[config.mk]
export PLATFORM = ihp-sg13g2
export DESIGN_NAME = peak_window_timer_flat
export DESIGN_NICKNAME = d
export VERILOG_FILES = /design/src/rtl/peak_window_timer_if.sv /design/src/rtl/peak_window_timer.sv /design/src/flat_wrapper.sv
export SDC_FILE = /design/constraint.sdc
export NUM_CORES = 1
export LEC_CHECK = 0
export ABC_AREA = 1
export BUFFER_PORTS_ARGS = -buffer_cell sg13g2_buf_1
export CAP_MARGIN = 5
export CORE_ASPECT_RATIO = 0.7
export CORE_MARGIN = 20
export CORE_UTILIZATION = 35
export CTS_CLUSTER_DIAMETER = 100
export DETAILED_ROUTE_END_ITERATION = 12
export PLACE_DENSITY = 0.57
export SYNTH_ARGS = -nofsm -noshare
export SYNTH_HDL_FRONTEND = slang
export SYNTH_SLANG_ARGS = --single-unit
[constraint.sdc]
create_clock -name clk -period 5.33 [get_ports clk]
set_input_delay 0.2665 -clock clk [delete_from_list [all_inputs] [get_ports clk]]
set_output_delay 0.2665 -clock clk [all_outputs]
set_load 0.02 [all_outputs]
[src/rtl/peak_window_timer_if.sv]
// Control and status bundle for peak_window_timer: time load, window-table write,
// and the registered time / peak classification outputs.
interface peak_window_timer_if;
    logic       tick;
    logic       load_en;
    logic [7:0] load_hours;
    logic [7:0] load_min;
    logic       load_pm;
    logic       wr_en;
    logic [2:0] wr_idx;
    logic [7:0] wr_start;
    logic [7:0] wr_end;
    logic       wr_ena;
    logic [7:0] hours;
    logic [7:0] minutes;
    logic       pm;
    logic       peak;
    logic       peak_warn;
    logic [2:0] win_id;
    logic       load_err;

    modport master (
        output tick, load_en, load_hours, load_min, load_pm,
               wr_en, wr_idx, wr_start, wr_end, wr_ena,
        input  hours, minutes, pm, peak, peak_warn, win_id, load_err
    );

    modport slave (
        input  tick, load_en, load_hours, load_min, load_pm,
               wr_en, wr_idx, wr_start, wr_end, wr_ena,
        output hours, minutes, pm, peak, peak_warn, win_id, load_err
    );
endinterface

[src/rtl/peak_window_timer.sv]
// 12-hour BCD time-of-day keeper with a programmable table of peak windows,
// producing registered peak / advance-warning / window-index outputs.
module peak_window_timer #(
    parameter int NUM_WIN       = 3,
    parameter int TICKS_PER_MIN = 60,
    parameter int WARN_MIN      = 5
) (
    input  logic               clk,
    input  logic               reset,
    peak_window_timer_if.slave bus
);
    localparam int              PW         = (TICKS_PER_MIN > 1) ? $clog2(TICKS_PER_MIN) : 1;
    localparam logic [PW-1:0]   PRESC_LAST = PW'(TICKS_PER_MIN - 1);
    localparam logic [11:0]     WARN_LIM   = 12'(WARN_MIN);
    localparam logic [11:0]     DAY_MIN    = 12'd1440;
    localparam logic [4:0]      DEF_START [8] = '{5'd7, 5'd12, 5'd17, 5'd0, 5'd0, 5'd0, 5'd0, 5'd0};
    localparam logic [4:0]      DEF_END   [8] = '{5'd9, 5'd14, 5'd19, 5'd0, 5'd0, 5'd0, 5'd0, 5'd0};
    localparam logic [7:0]      DEF_ENA       = 8'b0000_0111;

    function automatic logic bcd_digits_ok(input logic [7:0] v);
        return (v[7:4] <= 4'd9) && (v[3:0] <= 4'd9);
    endfunction

    function automatic logic hour12_ok(input logic [7:0] v);
        return bcd_digits_ok(v) &&
               (((v[7:4] == 4'd0) && (v[3:0] != 4'd0)) || ((v[7:4] == 4'd1) && (v[3:0] <= 4'd2)));
    endfunction

    function automatic logic minute_ok(input logic [7:0] v);
        return (v[7:4] <= 4'd5) && (v[3:0] <= 4'd9);
    endfunction

    function automatic logic hour24_ok(input logic [7:0] v);
        return bcd_digits_ok(v) && ((v[7:4] < 4'd2) || ((v[7:4] == 4'd2) && (v[3:0] <= 4'd3)));
    endfunction

    function automatic logic [4:0] bcd_to_bin5(input logic [7:0] v);
        return 5'(v[7:4]) * 5'd10 + 5'(v[3:0]);
    endfunction

    function automatic logic [5:0] bcd_to_bin6(input logic [7:0] v);
        return 6'(v[7:4]) * 6'd10 + 6'(v[3:0]);
    endfunction

    function automatic logic [7:0] bcd_inc(input logic [7:0] v);
        if (v[3:0] == 4'd9) begin
            return {v[7:4] + 4'd1, 4'd0};
        end else begin
            return {v[7:4], v[3:0] + 4'd1};
        end
    endfunction

    logic [7:0]    hours_q, hours_d;
    logic [7:0]    min_q, min_d;
    logic          pm_q, pm_d;
    logic [PW-1:0] presc_q, presc_d;
    logic          load_err_q, load_err_d;
    logic          peak_q, peak_d;
    logic          warn_q, warn_d;
    logic [2:0]    win_q, win_d;
    logic [4:0]    wstart_q [NUM_WIN];
    logic [4:0]    wstart_d [NUM_WIN];
    logic [4:0]    wend_q   [NUM_WIN];
    logic [4:0]    wend_d   [NUM_WIN];
    logic          wena_q   [NUM_WIN];
    logic          wena_d   [NUM_WIN];

    logic [4:0]    h12_s;
    logic [4:0]    h24_s;
    logic [10:0]   mod_s;
    logic [11:0]   dist_s;
    logic          match_s;
    logic          hit_s;
    logic          warn_any_s;

    // Time keeping: load has priority and drops a coincident tick.
    always_comb begin
        hours_d    = hours_q;
        min_d      = min_q;
        pm_d       = pm_q;
        presc_d    = presc_q;
        load_err_d = 1'b0;
        if (bus.load_en) begin
            if (hour12_ok(bus.load_hours) && minute_ok(bus.load_min)) begin
                hours_d = bus.load_hours;
                min_d   = bus.load_min;
                pm_d    = bus.load_pm;
                presc_d = PW'(0);
            end else begin
                load_err_d = 1'b1;
            end
        end else if (bus.tick) begin
            if (presc_q == PRESC_LAST) begin
                presc_d = PW'(0);
                if (min_q == 8'h59) begin
                    min_d = 8'h00;
                    if (hours_q == 8'h12) begin
                        hours_d = 8'h01;
                    end else if (hours_q == 8'h11) begin
                        hours_d = 8'h12;
                        pm_d    = ~pm_q;
                    end else begin
                        hours_d = bcd_inc(hours_q);
                    end
                end else begin
                    min_d = bcd_inc(min_q);
                end
            end else begin
                presc_d = presc_q + PW'(1);
            end
        end else begin
            presc_d = presc_q;
        end
    end

    // Window table write; out-of-range index or bad hours leave the table intact.
    always_comb begin
        for (int i = 0; i < NUM_WIN; i++) begin
            wstart_d[i] = wstart_q[i];
            wend_d[i]   = wend_q[i];
            wena_d[i]   = wena_q[i];
            if (bus.wr_en && (bus.wr_idx == 3'(i)) &&
                hour24_ok(bus.wr_start) && hour24_ok(bus.wr_end)) begin
                wstart_d[i] = bcd_to_bin5(bus.wr_start);
                wend_d[i]   = bcd_to_bin5(bus.wr_end);
                wena_d[i]   = bus.wr_ena;
            end else begin
                wena_d[i]   = wena_q[i];
            end
        end
    end

    // Classification of the current time; scanning downward lets the lowest index win.
    always_comb begin
        h12_s = bcd_to_bin5(hours_q);
        if (h12_s == 5'd12) begin
            h24_s = pm_q ? 5'd12 : 5'd0;
        end else begin
            h24_s = pm_q ? (h12_s + 5'd12) : h12_s;
        end
        mod_s      = 11'(h24_s) * 11'd60 + 11'(bcd_to_bin6(min_q));
        hit_s      = 1'b0;
        warn_any_s = 1'b0;
        win_d      = 3'd0;
        match_s    = 1'b0;
        dist_s     = 12'd0;
        for (int i = NUM_WIN - 1; i >= 0; i--) begin
            if (wstart_q[i] <= wend_q[i]) begin
                match_s = (h24_s >= wstart_q[i]) && (h24_s <= wend_q[i]);
            end else begin
                match_s = (h24_s >= wstart_q[i]) || (h24_s <= wend_q[i]);
            end
            if (wena_q[i] && match_s) begin
                hit_s = 1'b1;
                win_d = 3'(i);
            end else begin
                hit_s = hit_s;
            end
            // Minutes until this window opens, modulo one day.
            dist_s = 12'(wstart_q[i]) * 12'd60 + DAY_MIN - 12'(mod_s);
            if (dist_s >= DAY_MIN) begin
                dist_s = dist_s - DAY_MIN;
            end else begin
                dist_s = dist_s;
            end
            if (wena_q[i] && (dist_s >= 12'd1) && (dist_s <= WARN_LIM)) begin
                warn_any_s = 1'b1;
            end else begin
                warn_any_s = warn_any_s;
            end
        end
        peak_d = hit_s;
        warn_d = warn_any_s && !hit_s;
    end

    // State and output registers; reset also restores the default window table.
    always_ff @(posedge clk or posedge reset) begin
        if (reset) begin
            hours_q    <= 8'h12;
            min_q      <= 8'h00;
            pm_q       <= 1'b0;
            presc_q    <= PW'(0);
            load_err_q <= 1'b0;
            peak_q     <= 1'b0;
            warn_q     <= 1'b0;
            win_q      <= 3'd0;
            for (int i = 0; i < NUM_WIN; i++) begin
                wstart_q[i] <= DEF_START[i];
                wend_q[i]   <= DEF_END[i];
                wena_q[i]   <= DEF_ENA[i];
            end
        end else begin
            hours_q    <= hours_d;
            min_q      <= min_d;
            pm_q       <= pm_d;
            presc_q    <= presc_d;
            load_err_q <= load_err_d;
            peak_q     <= peak_d;
            warn_q     <= warn_d;
            win_q      <= win_d;
            for (int i = 0; i < NUM_WIN; i++) begin
                wstart_q[i] <= wstart_d[i];
                wend_q[i]   <= wend_d[i];
                wena_q[i]   <= wena_d[i];
            end
        end
    end

    assign bus.hours     = hours_q;
    assign bus.minutes   = min_q;
    assign bus.pm        = pm_q;
    assign bus.peak      = peak_q;
    assign bus.peak_warn = warn_q;
    assign bus.win_id    = win_q;
    assign bus.load_err  = load_err_q;
endmodule

[src/flat_wrapper.sv]
// flat-port wrapper written by rule: the top's interface ports become plain ports
module peak_window_timer_flat 
#(
    parameter int NUM_WIN       = 3,
    parameter int TICKS_PER_MIN = 60,
    parameter int WARN_MIN      = 5
)
  (clk, reset, bus_tick, bus_load_en, bus_load_hours, bus_load_min, bus_load_pm, bus_wr_en, bus_wr_idx, bus_wr_start, bus_wr_end, bus_wr_ena, bus_hours, bus_minutes, bus_pm, bus_peak, bus_peak_warn, bus_win_id, bus_load_err);
  peak_window_timer_if bus_i ();
  input  logic clk;
  input  logic reset;
  input wire logic [$bits(bus_i.tick)-1:0] bus_tick;
  input wire logic [$bits(bus_i.load_en)-1:0] bus_load_en;
  input wire logic [$bits(bus_i.load_hours)-1:0] bus_load_hours;
  input wire logic [$bits(bus_i.load_min)-1:0] bus_load_min;
  input wire logic [$bits(bus_i.load_pm)-1:0] bus_load_pm;
  input wire logic [$bits(bus_i.wr_en)-1:0] bus_wr_en;
  input wire logic [$bits(bus_i.wr_idx)-1:0] bus_wr_idx;
  input wire logic [$bits(bus_i.wr_start)-1:0] bus_wr_start;
  input wire logic [$bits(bus_i.wr_end)-1:0] bus_wr_end;
  input wire logic [$bits(bus_i.wr_ena)-1:0] bus_wr_ena;
  output wire logic [$bits(bus_i.hours)-1:0] bus_hours;
  output wire logic [$bits(bus_i.minutes)-1:0] bus_minutes;
  output wire logic [$bits(bus_i.pm)-1:0] bus_pm;
  output wire logic [$bits(bus_i.peak)-1:0] bus_peak;
  output wire logic [$bits(bus_i.peak_warn)-1:0] bus_peak_warn;
  output wire logic [$bits(bus_i.win_id)-1:0] bus_win_id;
  output wire logic [$bits(bus_i.load_err)-1:0] bus_load_err;
  assign bus_i.tick = bus_tick;
  assign bus_i.load_en = bus_load_en;
  assign bus_i.load_hours = bus_load_hours;
  assign bus_i.load_min = bus_load_min;
  assign bus_i.load_pm = bus_load_pm;
  assign bus_i.wr_en = bus_wr_en;
  assign bus_i.wr_idx = bus_wr_idx;
  assign bus_i.wr_start = bus_wr_start;
  assign bus_i.wr_end = bus_wr_end;
  assign bus_i.wr_ena = bus_wr_ena;
  assign bus_hours = bus_i.hours;
  assign bus_minutes = bus_i.minutes;
  assign bus_pm = bus_i.pm;
  assign bus_peak = bus_i.peak;
  assign bus_peak_warn = bus_i.peak_warn;
  assign bus_win_id = bus_i.win_id;
  assign bus_load_err = bus_i.load_err;
  peak_window_timer #(.NUM_WIN(NUM_WIN), .TICKS_PER_MIN(TICKS_PER_MIN), .WARN_MIN(WARN_MIN)) u_core (.clk(clk), .reset(reset), .bus(bus_i));
endmodule
[ihp-sg13g2_excerpts/config.mk]
# Some lines of ihp-sg13g2/config.mk
# The design's config.mk overrides what is set with ?=.
export DONT_USE_CELLS += \
sg13g2_lgcp_1 \
sg13g2_sighold \
sg13g2_slgcp_1 \
sg13g2_dfrbp_2
export IO_PLACER_V ?= Metal2
export IO_PLACER_H ?= Metal3
export MIN_ROUTING_LAYER    ?= Metal2
export MAX_ROUTING_LAYER    ?= Metal5
[ihp-sg13g2_excerpts/tech.lef]
# Some lines of ihp-sg13g2/lef/sg13g2_tech.lef
LAYER Metal2
  TYPE ROUTING ;
  DIRECTION VERTICAL ;
  PITCH 0.48 ;
  WIDTH 0.20 ;
END Metal2
LAYER Metal3
  TYPE ROUTING ;
  DIRECTION HORIZONTAL ;
  PITCH 0.42 ;
  WIDTH 0.20 ;
END Metal3
LAYER Metal4
  TYPE ROUTING ;
  DIRECTION VERTICAL ;
  PITCH 0.48 ;
  WIDTH 0.20 ;
END Metal4
LAYER Metal5
  TYPE ROUTING ;
  DIRECTION HORIZONTAL ;
  PITCH 0.42 ;
  WIDTH 0.20 ;
END Metal5
# Some lines of ihp-sg13g2/lef/sg13g2_stdcell.lef
SITE CoreSite
  CLASS CORE ;
  SIZE 0.48 BY 3.78 ;
END CoreSite
[ihp-sg13g2_excerpts/setRC.tcl]
# Some lines of ihp-sg13g2/setRC.tcl
# kohm/um and pF/um, for estimates until the routed wires are extracted.
set_layer_rc -layer Metal2 -resistance 2.53519E-03 -capacitance 1.69121E-04
set_layer_rc -layer Metal3 -resistance 1.54329E-03 -capacitance 1.82832E-04
set_layer_rc -layer Metal4 -resistance 6.31424E-04 -capacitance 1.66454E-04
set_layer_rc -layer Metal5 -resistance 6.84051E-04 -capacitance 8.57431E-05
set_wire_rc -signal -resistance 2.07259E-03 -capacitance 1.73072E-04
set_wire_rc -clock -resistance 2.48603E-03 -capacitance 1.44812E-04
[ihp-sg13g2_excerpts/cells.lib]
/* Excerpt of the cell library that the flow read, with its values unchanged. Cells: for some kinds
   of gate, the type with the most instances after synthesis (run 1). Some cells of the worst setup
   path after synthesis (run 1) are included. Delay tables are given for some arcs of that path, cut
   to the rows and columns near its slews and loads. Of an arc's conditions, only those that set its
   delay on the path are kept. Everything else is left out. */
/* ihp-sg13g2/lib/sg13g2_stdcell_typ_1p20V_25C.lib */
library (sg13g2_stdcell_typ_1p20V_25C) {
  delay_model : table_lookup;
  capacitive_load_unit (1,pf);
  leakage_power_unit : "1pW";
  time_unit : "1ns";
  voltage_unit : "1V";
  nom_temperature : 25;
  nom_voltage : 1.2;
  operating_conditions (sg13g2_stdcell_typ_1p20V_25C) {
    process : 1;
    temperature : 25;
    voltage : 1.2;
  }
  lu_table_template (TIMING_DELAY_7x7ds1) {
    variable_1 : input_net_transition;
    variable_2 : total_output_net_capacitance;
  }
  cell (sg13g2_buf_16) {
    area : 45.36;
    pin (X) {
      direction : "output";
      function : "A";
      max_capacitance : 4.8;
      timing () {
        related_pin : "A";
        timing_sense : positive_unate;
        timing_type : combinational;
        cell_rise (TIMING_DELAY_7x7ds1) {
          index_1 ("0.0186, 0.0966, 0.174");
          index_2 ("0.001, 0.3744");
          values ( \
            "0.0559696, 0.129942", \
            "0.09361, 0.168776", \
            "0.118026, 0.195208" \
          );
        }
      }
    }
    pin (A) {
      direction : "input";
      capacitance : 0.0170499;
      rise_capacitance : 0.0173358;
      fall_capacitance : 0.016764;
    }
  }
  cell (sg13g2_dfrbpq_1) {
    area : 48.9888;
    pin (Q) {
      direction : "output";
      function : "IQ";
      max_capacitance : 0.3;
      timing () {
        related_pin : "CLK";
        timing_sense : non_unate;
        timing_type : rising_edge;
        cell_rise (TIMING_DELAY_7x7ds1) {
          index_1 ("0.0186, 0.0966");
          index_2 ("0.001, 0.0234, 0.039");
          values ( \
            "0.156312, 0.221556, 0.264872", \
            "0.193883, 0.259702, 0.303134" \
          );
        }
      }
    }
    pin (CLK) {
      direction : "input";
      capacitance : 0.00276968;
      rise_capacitance : 0.00296935;
      fall_capacitance : 0.00253673;
    }
    pin (D) {
      direction : "input";
      capacitance : 0.00141962;
      rise_capacitance : 0.00140953;
      fall_capacitance : 0.00142972;
    }
    pin (RESET_B) {
      direction : "input";
      capacitance : 0.00508666;
      rise_capacitance : 0.00509659;
      fall_capacitance : 0.00507838;
    }
    ff (IQ,IQN) {
      clear : "RESET_B'";
      clocked_on : "CLK";
      next_state : "D";
    }
  }
  cell (sg13g2_inv_1) {
    area : 5.4432;
    cell_leakage_power : 63.0032;
    pin (Y) {
      direction : "output";
      function : "!(A)";
      max_capacitance : 0.3;
    }
    pin (A) {
      direction : "input";
      capacitance : 0.00286745;
      rise_capacitance : 0.0029192;
      fall_capacitance : 0.00281571;
    }
  }
  cell (sg13g2_inv_2) {
    area : 7.2576;
    pin (Y) {
      direction : "output";
      function : "!(A)";
      max_capacitance : 0.6;
      timing () {
        related_pin : "A";
        timing_sense : negative_unate;
        timing_type : combinational;
        cell_fall (TIMING_DELAY_7x7ds1) {
          index_1 ("0.0966, 0.174, 0.3294");
          index_2 ("0.001, 0.0468");
          values ( \
            "0.0342181, 0.117249", \
            "0.0429622, 0.15119", \
            "0.0539328, 0.201876" \
          );
        }
      }
    }
    pin (A) {
      direction : "input";
      capacitance : 0.00567488;
      rise_capacitance : 0.0057764;
      fall_capacitance : 0.00557335;
    }
  }
  cell (sg13g2_nand2_1) {
    area : 7.2576;
    cell_leakage_power : 81.2456;
    pin (Y) {
      direction : "output";
      function : "!(A*B)";
      max_capacitance : 0.3;
      timing () {
        related_pin : "A";
        timing_sense : negative_unate;
        timing_type : combinational;
        cell_fall (TIMING_DELAY_7x7ds1) {
          index_1 ("0.0186, 0.0966, 0.174");
          index_2 ("0.001, 0.0234");
          values ( \
            "0.0301493, 0.124142", \
            "0.0529312, 0.165599", \
            "0.0657727, 0.201198" \
          );
        }
      }
    }
    pin (A) {
      direction : "input";
      capacitance : 0.00288593;
      rise_capacitance : 0.00292764;
      fall_capacitance : 0.00284422;
    }
    pin (B) {
      direction : "input";
      capacitance : 0.00297812;
      rise_capacitance : 0.00309603;
      fall_capacitance : 0.0028602;
    }
  }
  cell (sg13g2_nor2_1) {
    area : 7.2576;
    cell_leakage_power : 82.9235;
    pin (Y) {
      direction : "output";
      function : "!(A+B)";
      max_capacitance : 0.3;
      timing () {
        related_pin : "B";
        timing_sense : negative_unate;
        timing_type : combinational;
        cell_fall (TIMING_DELAY_7x7ds1) {
          index_1 ("0.0186, 0.0966, 0.174");
          index_2 ("0.001, 0.0234");
          values ( \
            "0.0219387, 0.0737406", \
            "0.0431965, 0.119781", \
            "0.0545436, 0.154157" \
          );
        }
      }
    }
    pin (A) {
      direction : "input";
      capacitance : 0.00304068;
      rise_capacitance : 0.00301218;
      fall_capacitance : 0.00306918;
    }
    pin (B) {
      direction : "input";
      capacitance : 0.00291906;
      rise_capacitance : 0.00299277;
      fall_capacitance : 0.00284534;
    }
  }
  cell (sg13g2_nor2_2) {
    area : 10.8864;
    pin (Y) {
      direction : "output";
      function : "!(A+B)";
      max_capacitance : 0.3;
      timing () {
        related_pin : "B";
        timing_sense : negative_unate;
        timing_type : combinational;
        cell_rise (TIMING_DELAY_7x7ds1) {
          index_1 ("0.0186, 0.0966");
          index_2 ("0.001, 0.0234");
          values ( \
            "0.0310609, 0.0993172", \
            "0.0515849, 0.133242" \
          );
        }
      }
    }
    pin (A) {
      direction : "input";
      capacitance : 0.00580332;
      rise_capacitance : 0.0057576;
      fall_capacitance : 0.00584904;
    }
    pin (B) {
      direction : "input";
      capacitance : 0.00560432;
      rise_capacitance : 0.00575112;
      fall_capacitance : 0.00545751;
    }
  }
  cell (sg13g2_o21ai_1) {
    area : 9.072;
    cell_leakage_power : 126.64;
    pin (Y) {
      direction : "output";
      function : "!((A1+A2)*B1)";
      max_capacitance : 0.3;
    }
    pin (A1) {
      direction : "input";
      capacitance : 0.00337155;
      rise_capacitance : 0.00346418;
      fall_capacitance : 0.00327892;
    }
    pin (A2) {
      direction : "input";
      capacitance : 0.0033406;
      rise_capacitance : 0.00352754;
      fall_capacitance : 0.00315366;
    }
    pin (B1) {
      direction : "input";
      capacitance : 0.00320963;
      rise_capacitance : 0.00329962;
      fall_capacitance : 0.00311964;
    }
  }
  cell (sg13g2_xnor2_1) {
    area : 14.5152;
    pin (Y) {
      direction : "output";
      function : "!(A^B)";
      max_capacitance : 0.3;
      timing () {
        related_pin : "A";
        timing_sense : positive_unate;
        timing_type : combinational;
        when : "B";
        cell_rise (TIMING_DELAY_7x7ds1) {
          index_1 ("0.0186, 0.0966, 0.174");
          index_2 ("0.001, 0.0234");
          values ( \
            "0.0729248, 0.140903", \
            "0.10391, 0.172873", \
            "0.125105, 0.195179" \
          );
        }
      }
    }
    pin (A) {
      direction : "input";
      capacitance : 0.00562179;
      rise_capacitance : 0.00565498;
      fall_capacitance : 0.0055886;
    }
    pin (B) {
      direction : "input";
      capacitance : 0.00508831;
      rise_capacitance : 0.00510961;
      fall_capacitance : 0.00506701;
    }
  }
}
======== The excerpt's cells in the synthesized netlist (run 1) ========
cells by type
  library cell                   number  area (um2)
  nand2_1                        230     1,669.2
  inv_1                          135     734.8
  nor2_1                         124     899.9
  o21ai_1                        104     943.5
  xnor2_1                        76      1,103.2
  dfrbpq_1                       61      2,988.3
  nor2_2                         8       87.1
  inv_2                          5       36.3
  buf_16                         2       90.7
  types not in the excerpt (23)  424     4,284.4
  total                          1,169   12,837.5

======== Cell delays on the worst setup path before layout (run 1) ========
No wires, ideal clock.
start of the path
  path type ............................... register -> register
  clock arrival at the launching flip-flop .. 0.0000 ns
arcs
  library cell       pins      transitions   slew at the input (ns)  load capacitance (pF)  cell delay (ns)  output arrival (ns)
  dfrbpq_1           CLK -> Q  rise -> rise  0.0000                  0.0373                 0.2511           0.2511
  buf_16             A -> X    rise -> rise  0.1589                  0.0310                 0.1194           0.3706
  nor2_2             B -> Y    rise -> fall  0.0284                  0.0088                 0.0328           0.4034
  inv_2              A -> Y    fall -> rise  0.0534                  0.0059                 0.0333           0.4367
  nand2_1            A -> Y    rise -> fall  0.0262                  0.0051                 0.0498           0.4864
  xnor2_1            B -> Y    fall -> rise  0.0438                  0.0175                 0.1562           0.6426
  inv_2              A -> Y    rise -> fall  0.1737                  0.0088                 0.0615           0.7041
  nor2_2             A -> Y    fall -> rise  0.0444                  0.0093                 0.0728           0.7769
  nand3_1            C -> Y    rise -> fall  0.0708                  0.0112                 0.1379           0.9148
  nand2b_2           B -> Y    fall -> rise  0.1240                  0.0086                 0.0583           0.9731
  nand2_2            A -> Y    rise -> fall  0.0468                  0.0288                 0.1009           1.0740
  nand2_2            A -> Y    fall -> rise  0.0986                  0.0176                 0.0722           1.1462
  [... 11 more ...]  --        --            --                      --                     --               --
  nand2_2            A -> Y    fall -> rise  0.1458                  0.0170                 0.0818           2.1250
  nand2_2            A -> Y    rise -> fall  0.0666                  0.0171                 0.0805           2.2055
  nand2_2            A -> Y    fall -> rise  0.0693                  0.0132                 0.0542           2.2597
  xnor2_1            B -> Y    rise -> rise  0.0507                  0.0116                 0.1233           2.3830
  xnor2_1            A -> Y    rise -> rise  0.1284                  0.0060                 0.1281           2.5111
  nor2_1             B -> Y    rise -> fall  0.0904                  0.0058                 0.0577           2.5688
  nor2_2             A -> Y    fall -> rise  0.0390                  0.0057                 0.0599           2.6287
  nand2_2            A -> Y    rise -> fall  0.0484                  0.0055                 0.0463           2.6750
  nor2_2             B -> Y    fall -> rise  0.0344                  0.0029                 0.0413           2.7163
  nand3_1            A -> Y    rise -> fall  0.0333                  0.0026                 0.0588           2.7751
  nor2b_2            B_N -> Y  fall -> fall  0.0494                  0.0055                 0.0905           2.8656
  nor2b_2            A -> Y    fall -> rise  0.0273                  0.0014                 0.0342           2.8998
at the end point
  arrival time ............................ 2.8998 ns
  required time ........................... 5.2123 ns
  slack ................................... 2.3125 ns

==> results of run 1 <==
-- synth_stat cells, drive strengths merged --
| cell type | instances |
|---|---|
| nor2 | 132 |
| xnor2 | 76 |
| buf | 44 |
| mux2 | 4 |
| nor4 | 5 |
| nand2 | 265 |
| nor3 | 15 |
| a21oi | 78 |
| a21o | 8 |
| dfrbpq | 61 |
| nand3 | 71 |
| inv | 141 |
| o21ai | 104 |
| and2 | 8 |
| or2 | 2 |
| nand3b | 5 |
| a221oi | 1 |
| nand4 | 5 |
| xor2 | 41 |
| and3 | 1 |
| nor2b | 35 |
| tielo | 1 |
| a22oi | 31 |
| nand2b | 35 |
-- flip-flops by register name, indices dropped and copies added, names as in the netlist --
register and count:
u_core.wend_q 15, u_core.wstart_q 15, u_core.bus.hours 8, u_core.bus.minutes 8, u_core.presc_q 6, u_core.wena_q 3, u_core.bus.win_id 2, u_core.bus.load_err 1
u_core.bus.peak 1, u_core.bus.peak_warn 1, u_core.bus.pm 1
-- metal layers --
layer   track usage, %  vias up  share of wire (%)
Metal4         0.00819        0                1.5
Metal1               -     3929                  -
Metal3            12.7       83                 51
Metal5               0        -                  0
Metal2            15.4     3263                 48
-- layout make-up --
type | instances | area [µm²]
Inverter | 141 | 789
Timing Repair Buffer | 101 | 733
Clock buffer | 17 | 749
Tie cell | 1 | 7.26
Sequential cell | 61 | 2990
Fill cell | 2344 | 21500
Multi-Input combinational cell | 922 | 8630
Clock inverter | 3 | 16.3
-- through the flow --
| step | setup WS (ns) | area, µm² | hold slack, ns | instances |
|---|---|---|---|---|
| 6_report | 1.48 | 13900 | 0.140 | 1246 |
| 5_1_grt | 1.02 | 13900 | 0.102 | 1246 |
| 4_1_cts | 1.43 | 13900 | 0.128 | 1246 |
| 3_5_place_dp | 1.48 | 13100 | 0.290 | 1226 |
| 3_3_place_gp | 1.56 | 13100 | 0.280 | 1226 |
| 2_1_floorplan | 2.31 | 12800 | 0.262 | 1169 |
-- cell usage in the layout, fill, tap and decap left out, drive strengths merged, types with 8 or more instances in the layout --
cell type  count
nor2b         35
dfrbpq        61
a22oi         31
inv          144
nand2b        35
xor2          41
a21oi         78
nor3          15
buf          118
and2           8
xnor2         76
a21o           8
nand3         71
nor2         132
o21ai        104
nand2        265
-- how the worst min path moves through the flow --
| stage | start | endpoint | slack [ns] | cells after the start |
|---|---|---|---|---|
| CTS | bus_wr_ena | u_core.wena_q[2] | 0.13 | 2 |
| detailed placement | u_core.presc_q[5] | u_core.presc_q[5] | 0.29 | 1 |
| global route | bus_wr_ena | u_core.wena_q[2] | 0.10 | 2 |
| finish | bus_wr_ena | u_core.wena_q[2] | 0.14 | 2 |
| floorplan | u_core.presc_q[5] | u_core.presc_q[5] | 0.26 | 1 |
| global placement | u_core.presc_q[5] | u_core.presc_q[5] | 0.28 | 1 |
-- cells by family (layout without fill, tap and decap cells) --
logic type	Yosys count	after routing
XOR/XNOR	117	117
flip-flops	61	61
multiplexers	4	4
AND/OR/NAND/NOR	579	579
other	1	1
buffers and inverters	185	262
AO/OA/AOI/OAI	222	222
==> impl_metrics.py, run 1 <==
metrics = {
    "synth": {
        "synth_top_area_cell": "dfrbpq_1",
        "yosysUniqueCellTypes": 32,
        "synth_comb_area_leader": "simple AND/OR/NAND/NOR gates",
        "synth_area_leaders": "dfrbpq_1 (23%), nand2_1 (13%), xnor2_1 (8.6%)",
        "yosys-mux-area-fraction_pct": 0.565,
        "synth-xor-area-share_pct": 13.2,
        "ys_warn_count": 1,
        "synth-simple-area-share_pct": 37.0,
        "postSynthCellCount": 1169,
        "synth-compound-area-share_pct": 16.4,
        "ys_seq_elements": 61,
        "syn-num-nets": 1211,
        "ys_seq_area_share_pct": 23.3,
        "syn-cell-area_um2": 12800,
        "synth.avg_cell_area_um2": 11.0,
        "synth_top_area_share_pct": 23.3,
    },
    "grt": {
        "grt_use_total_pct": 6.97,
        "antenna_found_initial": 0,
        "grt_pass1_wl_mm": 44.7,
        "grt_pass1_vias": 7381,
        "gr-total-overflow": 0,
        "grt_max_degree": 17,
    },
    "timing": {
        "rsz0062_at_grt": "no",
        "period_share_pct": 72.3,
        "final_hold_viol_count": 0,
        "max_freq_mhz": 260,
        "slew_violations": 0,
        "tightest_slew_ns": 0.569,
        "period_needed_ns": 3.85,
        "finClkSkew_ns": 0.0154,
        "fin_tns_setup_ns": 0,
        "setup_violations": 0,
        "relSlewSlack_pct": 77.3,
        "drv_fanout": 1,
    },
    "routing": {
        "wl_per_cell_um": 22.2,
        "wl_metal2_mm": 13.2,
        "drtIter0Drc": 339,
        "wl_metal4_um": 411,
        "route.detailed.drc": 0,
        "drt-vias-per-instance": 5.84,
        "drt-total-wl_mm": 27.6,
        "wl_metal3_mm": 14.0,
        "firstDrtPassIters": 4,
        "num_vias": 7275,
        "drtAntennaViolNets": 0,
    },
    "placement": {
        "dpl.hpwl_mm": 23.2,
        "place_congestion": 0.503,
        "port_buffers": 63,
    },
    "critical_path": {
        "worst_r2r_startpoint": "u_core.bus.hours[4]",
        "endpoint": "u_core.bus.peak_warn",
        "slowest_stage": "dfrbpq_1",
        "path_depth": 31,
        "startpoint": "u_core.bus.hours[4]",
        "ff2ff_path_depth": 31,
        "r2r_end": "u_core.bus.peak_warn",
        "worstSetupStartpointType": "flip-flop",
        "crit_buf_inv": 5,
        "cp_slowest_stage_delay_ns": 0.23,
        "r2r_slack_ns": 1.48,
        "crit_fanout": 8,
        "worstPathRequired_ns": 5.52,
        "crit_path_end_kind": "flip-flop",
        "crit_family": "simple AND/OR/NAND/NOR gates",
        "critical_path_class": "reg2reg",
        "cp_common_cell": "nand2_1",
        "cp.arrival_ns": 4.04,
    },
    "floorplan": {
        "start_util_pct": 36.3,
        "num_rows": 41,
        "die_w_um": 269,
        "core_um2": 35400,
        "die-area_um2": 53800,
        "taps": 0,
        "die_h_um": 200,
        "io_pins": 65,
    },
    "layout": {
        "finish.utilization_pct": 39.3,
        "drive_above_1_share_pct": 5.78,
        "fin_nets": 1287,
        "syn2layout_area_growth_pct": 8.37,
        "n_antenna_cell": 0,
    },
    "cts": {
        "ctsResizeCount": 0,
        "cts-buffers-inserted": 17,
        "htreeDepth": 4,
        "cts.sinks": 61,
        "cts_root_buf": "buf_8",
        "hold_buffers": 0,
        "cts_setup_buffers": 0,
        "clock_latency_ns": 0.31,
        "clk_path_buf_depth": 2,
        "clk_pin_slew_ns": 0.03,
        "cts_tree": "done",
    },
    "run_status": {
        "status": "finished, violations left",
        "violations": "fanout limit",
    },
    "hold_path": {
        "hold_path_class": "in2reg",
    },
    "job": {
        "maxCapViolations": 0,
    },
}
Power of run 1 is left out: the tool's default activity adds up to more than one toggle a clock period on the data nets, which glitch-free logic cannot reach.
==> run 2: changes to the inputs <==
- ABC_AREA: 1 -> 0
- clock period: 5.33 -> 3.9 ns (I/O delays scaled with it)
==> impl_metrics.py, run 2 <==
metrics = {
    "timing": {
        "rsz0062_at_grt": "no",
        "max_freq_mhz": 281,
        "period_share_pct": 91.1,
        "drv_fanout": 1,
        "relSlewSlack_pct": 85.1,
        "setup_violations": 0,
        "finClkSkew_ns": 0.0146,
        "final_hold_viol_count": 0,
        "fin_tns_setup_ns": 0,
        "period_needed_ns": 3.55,
        "tightest_slew_ns": 0.375,
        "slew_violations": 0,
    },
    "critical_path": {
        "cp_slowest_stage_delay_ns": 0.30,
        "crit_family": "multiplexers",
        "cp.arrival_ns": 3.72,
        "slowest_stage": "or4_1",
        "crit_buf_inv": 1,
        "cp_cell_sequence": "xnor2_1 > mux2_1 > nor2_1 > mux2_1 > mux2_1 > and2_1 > buf_1 > or4_1 > nand3_1 > a221oi_1 > or4_1 > mux2_1 > nand4_1 > xor2_1 > xnor2_1 > mux2_1 > o21ai_1 > a22oi_1 > o21ai_1",
        "cp_common_cell": "mux2_1",
        "worstSetupStartpointType": "flip-flop",
        "crit_path_end_kind": "flip-flop",
        "critical_path_class": "reg2reg",
        "crit_fanout": 8,
        "worstPathRequired_ns": 4.07,
    },
    "placement": {
        "port_buffers": 63,
        "place_area_um2": 13500,
        "place_congestion": 0.511,
        "dp.cells": 1164,
        "dpl.hpwl_mm": 25.9,
    },
    "run_status": {
        "status": "finished, violations left",
        "violations": "fanout limit",
    },
    "layout": {
        "num-fill-cells": 2493,
        "layout_commonest_cell": "o21ai_1",
        "layout_common_cells": "o21ai_1 (150), buf_1 (138), nor2_1 (118), nand2_1 (100), a21oi_1 (95)",
        "fin_nets": 1228,
        "drive_above_1_share_pct": 2.11,
        "final_cell_area_um2": 14300,
        "n_antenna_cell": 0,
        "syn2layout_area_growth_pct": 7.42,
        "finalNonFillerCells": 1187,
        "reg.largest.list": "u_core.wend_q (15), u_core.wstart_q (15)",
    },
    "routing": {
        "firstDrtPassIters": 4,
        "wl_metal4_um": 680,
        "drtAntennaViolNets": 0,
        "drt-total-wl_mm": 31.4,
        "topRoutingLayerUsed": "Metal5",
        "wl_per_cell_um": 26.5,
        "drt-vias-per-instance": 6.52,
        "num_vias": 7737,
        "wl_metal3_mm": 16.1,
        "wl_metal2_mm": 14.5,
        "route.detailed.drc": 0,
        "drtIter0Drc": 339,
    },
    "floorplan": {
        "die_w_um": 273,
        "num_rows": 42,
        "start_util_pct": 36.1,
        "taps": 0,
        "core_um2": 37000,
        "die-area_um2": 55500,
        "die_h_um": 203,
        "io_pins": 65,
    },
    "cts": {
        "cts-buffers-inserted": 17,
        "cts_root_buf": "buf_8",
        "cts_tree": "done",
        "htreeDepth": 4,
        "clock_latency_ns": 0.30,
        "cts.sinks": 61,
        "clk_path_buf_depth": 2,
        "clk_pin_slew_ns": 0.03,
    },
    "synth": {
        "synth.most_common_cell": "o21ai_1",
        "ys.flop_type": "dfrbpq_1",
        "synth_top_area_cell": "dfrbpq_1",
        "ys_seq_elements": 61,
        "synth_common_cells": "o21ai_1 (150), nor2_1 (119), nand2_1 (100)",
        "postSynthCellCount": 1124,
        "syn-num-nets": 1166,
        "ys_warn_count": 1,
        "synth.avg_cell_area_um2": 11.9,
        "synth_top_area_share_pct": 22.4,
        "syn-cell-area_um2": 13300,
        "yosysUniqueCellTypes": 34,
        "synth_area_leaders": "dfrbpq_1 (22%), o21ai_1 (10%), xnor2_1 (9.2%)",
        "ys_seq_area_share_pct": 22.4,
    },
    "power_and_ir_drop": {
        "clkPwrFrac_pct": 30.0,
        "p_sw_mw": 0.942,
        "worst_ir_drop_vdd_uv": 3320,
        "power_frac_seq_pct": 31.6,
        "p_sw_share_pct": 32.6,
        "p_leak_nw": 1460,
        "power.density_nw_per_um2": 202,
        "comb_power_share_pct": 38.4,
        "internal_power_mw": 1.95,
    },
    "grt": {
        "grt_max_degree": 17,
        "grt_use_total_pct": 7.51,
        "grt_pass1_wl_mm": 49.7,
        "grt_pass1_vias": 7921,
        "gr-total-overflow": 0,
        "antenna_found_initial": 0,
    },
    "job": {
        "maxCapViolations": 0,
    },
    "hold_path": {
        "hold_path_class": "in2reg",
    },
}
==> run 2: layout make-up <==
type,count,area (µm²),area share [%]
tie cells,1,7.26,0.0507
inverters,54,294,2.05
flip-flops and latches,61,2990,20.9
clock inverters,3,16.3,0.114
multi-input cells,911,9240,64.6
repair buffers,140,1020,7.12
clock buffers,17,749,5.23
==> run 2: stage by stage <==
step	hold WS [ns]	power, mW	utilization, %	setup slack (ns)
floorplan	0.271	1.80	-	0.737
global placement	0.295	2.00	36.6	0.401
detailed placement	0.303	2.00	36.6	0.318
CTS	0.0639	2.88	38.7	0.324
global route	0.0255	3.05	38.7	0.0442
finish	0.0738	2.89	38.7	0.346
==> run 2: timing repair <==
item	in CTS	in global routing
gates resized for setup	0	1
setup buffers	0	3
endpoints found under the setup margin	0	1
hold buffers	0	0
==> run 2: final timing paths <==
path,startpoint,to,slack (ns),cells past startpoint
setup / recovery,u_core.bus.hours[2],u_core.bus.peak_warn,0.35,19
hold / removal,bus_wr_end[0],u_core.wend_q[10],0.07,2
setup reg to reg,u_core.bus.hours[2],u_core.bus.peak_warn,0.35,19
hold reg to reg,u_core.wend_q[0],u_core.wend_q[0],0.32,2
max in group asynchronous,reset,u_core.bus.win_id[1],2.89,5
min in group asynchronous,reset,u_core.bus.hours[7],0.24,2
==> run 2: cell families after synthesis <==
| family | synth area share, % |
|---|---|
| AOI/OAI and AO/OA | 24.8 |
| xor gates and xnor gates | 11.5 |
| buffers and inverters | 8.21 |
| DFF | 22.4 |
| muxes | 3.81 |
| other | 0.0545 |
| and+or+nand+nor | 29.1 |
==> run 2: routing by layer <==
layer	global-route usage, %	up-vias
Metal5	0.138	-
Metal1	-	4064
Metal3	14.3	136
Metal4	0.0460	9
Metal2	15.6	3528
==> run 2: power by group through the flow <==
| stage | combinational (mW) | sequential [mW] | clock (mW) |
|---|---|---|---|
| 2_1_floorplan | 0.885 | 0.918 | 0 |
| 3_3_place_gp | 1.08 | 0.919 | 0 |
| 3_5_place_dp | 1.08 | 0.920 | 0 |
| 4_1_cts | 1.08 | 0.913 | 0.885 |
| 5_1_grt | 1.23 | 0.917 | 0.911 |
| 6_report | 1.11 | 0.913 | 0.868 |
Note: power is estimated with default switching activity, not from simulation.
==> run 3: changes to the inputs <==
- CORE_UTILIZATION: 35 -> 39
- PLACE_DENSITY: 0.57 -> 0.61
==> impl_metrics.py, run 3 (synthesized netlist as in run 2, its figures left out) <==
metrics = {
    "routing": {
        "topRoutingLayerUsed": "Metal5",
        "wl_metal4_um": 807,
        "drtIter0Drc": 471,
        "wl_metal3_mm": 15.3,
        "drtAntennaViolNets": 0,
        "num_vias": 7836,
        "firstDrtPassIters": 5,
        "route.detailed.drc": 0,
        "drt-vias-per-instance": 6.59,
        "wl_metal2_mm": 14.9,
        "wl_per_cell_um": 26.1,
        "drt-total-wl_mm": 31.1,
    },
    "placement": {
        "place_congestion": 0.481,
        "dpl.hpwl_mm": 25.2,
        "pre_cts_slack_ns": 0.241,
        "port_buffers": 63,
        "place_area_um2": 13500,
        "dp.cells": 1164,
    },
    "critical_path": {
        "cp_cell_sequence": "buf_1 > xnor2_1 > xor2_1 > nand2_1 > xnor2_1 > xnor2_1 > mux2_1 > o21ai_1 > a221oi_1 > buf_1 > nor4_1 > or4_1 > mux2_1 > nand4_1 > xor2_1 > buf_2 > nand4_1 > nand3_1 > a221oi_1 > a22oi_1 > o21ai_1",
        "crit_path_end_kind": "flip-flop",
        "crit_family": "XOR/XNOR gates",
        "cp.arrival_ns": 3.69,
        "worstPathRequired_ns": 4.07,
        "cp_slowest_stage_delay_ns": 0.29,
        "cp_common_cell": "xnor2_1",
        "r2r_end": "u_core.bus.peak_warn",
        "worstSetupStartpointType": "flip-flop",
        "crit_buf_inv": 3,
        "r2r_slack_ns": 0.37,
        "crit_fanout": 8,
        "ff2ff_path_depth": 21,
        "critical_path_class": "reg2reg",
        "slowest_stage": "a221oi_1",
        "worst_r2r_startpoint": "u_core.bus.minutes[5]",
    },
    "power_and_ir_drop": {
        "comb_power_share_pct": 38.5,
        "internal_power_mw": 1.95,
        "power.density_nw_per_um2": 203,
        "p_sw_share_pct": 32.8,
        "power_frac_seq_pct": 31.4,
        "p_leak_nw": 1230,
        "p_sw_mw": 0.952,
        "worst_ir_drop_vdd_uv": 13500,
        "clkPwrFrac_pct": 30.1,
    },
    "layout": {
        "final_cell_area_um2": 14300,
        "finalNonFillerCells": 1189,
        "n_antenna_cell": 0,
        "layout_common_cells": "o21ai_1 (150), buf_1 (141), nor2_1 (118), nand2_1 (99), a21oi_1 (95)",
        "syn2layout_area_growth_pct": 7.58,
        "fin_nets": 1230,
        "finish.utilization_pct": 43.0,
        "reg.largest.list": "u_core.wend_q (15), u_core.wstart_q (15)",
        "layout_commonest_cell": "o21ai_1",
        "drive_above_1_share_pct": 2.19,
    },
    "floorplan": {
        "core_um2": 33300,
        "taps": 0,
        "io_pins": 65,
        "die_h_um": 195,
        "start_util_pct": 40.0,
        "die_w_um": 261,
        "die-area_um2": 50800,
        "num_rows": 40,
    },
    "cts": {
        "clock_latency_ns": 0.30,
        "hold_buffers": 0,
        "cts.sinks": 61,
        "cts-buffers-inserted": 17,
        "cts_tree": "done",
        "cts_root_buf": "buf_8",
        "htreeDepth": 4,
        "clk_path_buf_depth": 2,
        "clk_pin_slew_ns": 0.03,
    },
    "timing": {
        "tightest_slew_ns": 0.393,
        "max_freq_mhz": 284,
        "finClkSkew_ns": 0.0184,
        "setup_violations": 0,
        "relSlewSlack_pct": 84.3,
        "finalWorstSetupSlack_ns": 0.375,
        "final_hold_viol_count": 0,
        "slew_violations": 0,
        "rsz0062_at_grt": "no",
        "period_share_pct": 90.4,
        "fin_tns_setup_ns": 0,
        "period_needed_ns": 3.53,
        "drv_fanout": 1,
    },
    "grt": {
        "antenna_found_initial": 0,
        "grt_pass1_vias": 7758,
        "gr-total-overflow": 0,
        "grt_use_total_pct": 8.07,
        "grt_max_degree": 17,
        "grt_pass1_wl_mm": 49.5,
    },
    "hold_path": {
        "hold_path_class": "in2reg",
        "hold_depth": 2,
        "holdPathEnd": "u_core.wend_q[10]",
        "hold_path.startpoint": "bus_wr_end[0]",
    },
    "run_status": {
        "violations": "fanout limit",
        "status": "finished, violations left",
    },
    "job": {
        "maxCapViolations": 0,
    },
}
-- run 3: cell types whose count changed in the layout (fill, tap and decap cells not counted), sizes merged --
cell / before / now
buf: 157 / 159
-- run 3: routing by layer --
metal,global-route usage (%),up-vias
Metal3,14.4,167
Metal1,-,4061
Metal4,0,6
Metal2,18.2,3602
Metal5,0,-
-- run 3: how the worst max path moves through the flow --
stage               cells after the start                   from  slack (ns)              endpoint
finish                                 21  u_core.bus.minutes[5]        0.37  u_core.bus.peak_warn
global route                           21    u_core.bus.hours[4]        0.04  u_core.bus.peak_warn
CTS                                    19  u_core.bus.minutes[5]        0.22  u_core.bus.peak_warn
detailed placement                     19  u_core.bus.minutes[5]        0.24  u_core.bus.peak_warn
global placement                       20    u_core.bus.hours[4]        0.45  u_core.bus.peak_warn
floorplan                              22    u_core.bus.hours[2]        0.74  u_core.bus.peak_warn
-- run 3: layout make-up --
type	count	area (µm²)
fillers	2179	19000
multi-input cells	911	9250
flip-flops and latches	61	2990
repair buffers	142	1030
clock buffers	17	749
inverters	54	294
clock inverters	3	16.3
tie cells	1	7.26
-- run 3: stage by stage --
stage	power [mW]	hold slack, ns
2_1_floorplan	1.80	0.271
3_3_place_gp	1.99	0.304
3_5_place_dp	2.00	0.308
4_1_cts	2.89	0.0616
5_1_grt	3.07	0.0322
6_report	2.91	0.0642
-- run 3: power groups by stage --
stage	logic (mW)	clock network, mW	registers [mW]
after floorplan	0.885	0	0.918
after global placement	1.07	0	0.918
after detailed placement	1.08	0	0.918
after CTS	1.08	0.889	0.912
after global routing	1.24	0.921	0.916
final	1.12	0.876	0.912
-- run 3: timing repair --
| action | 4_1_cts | 5_1_grt |
|---|---|---|
| setup buffers | 0 | 5 |
| gates resized for setup | 0 | 3 |
| endpoints found under the setup margin | 0 | 1 |
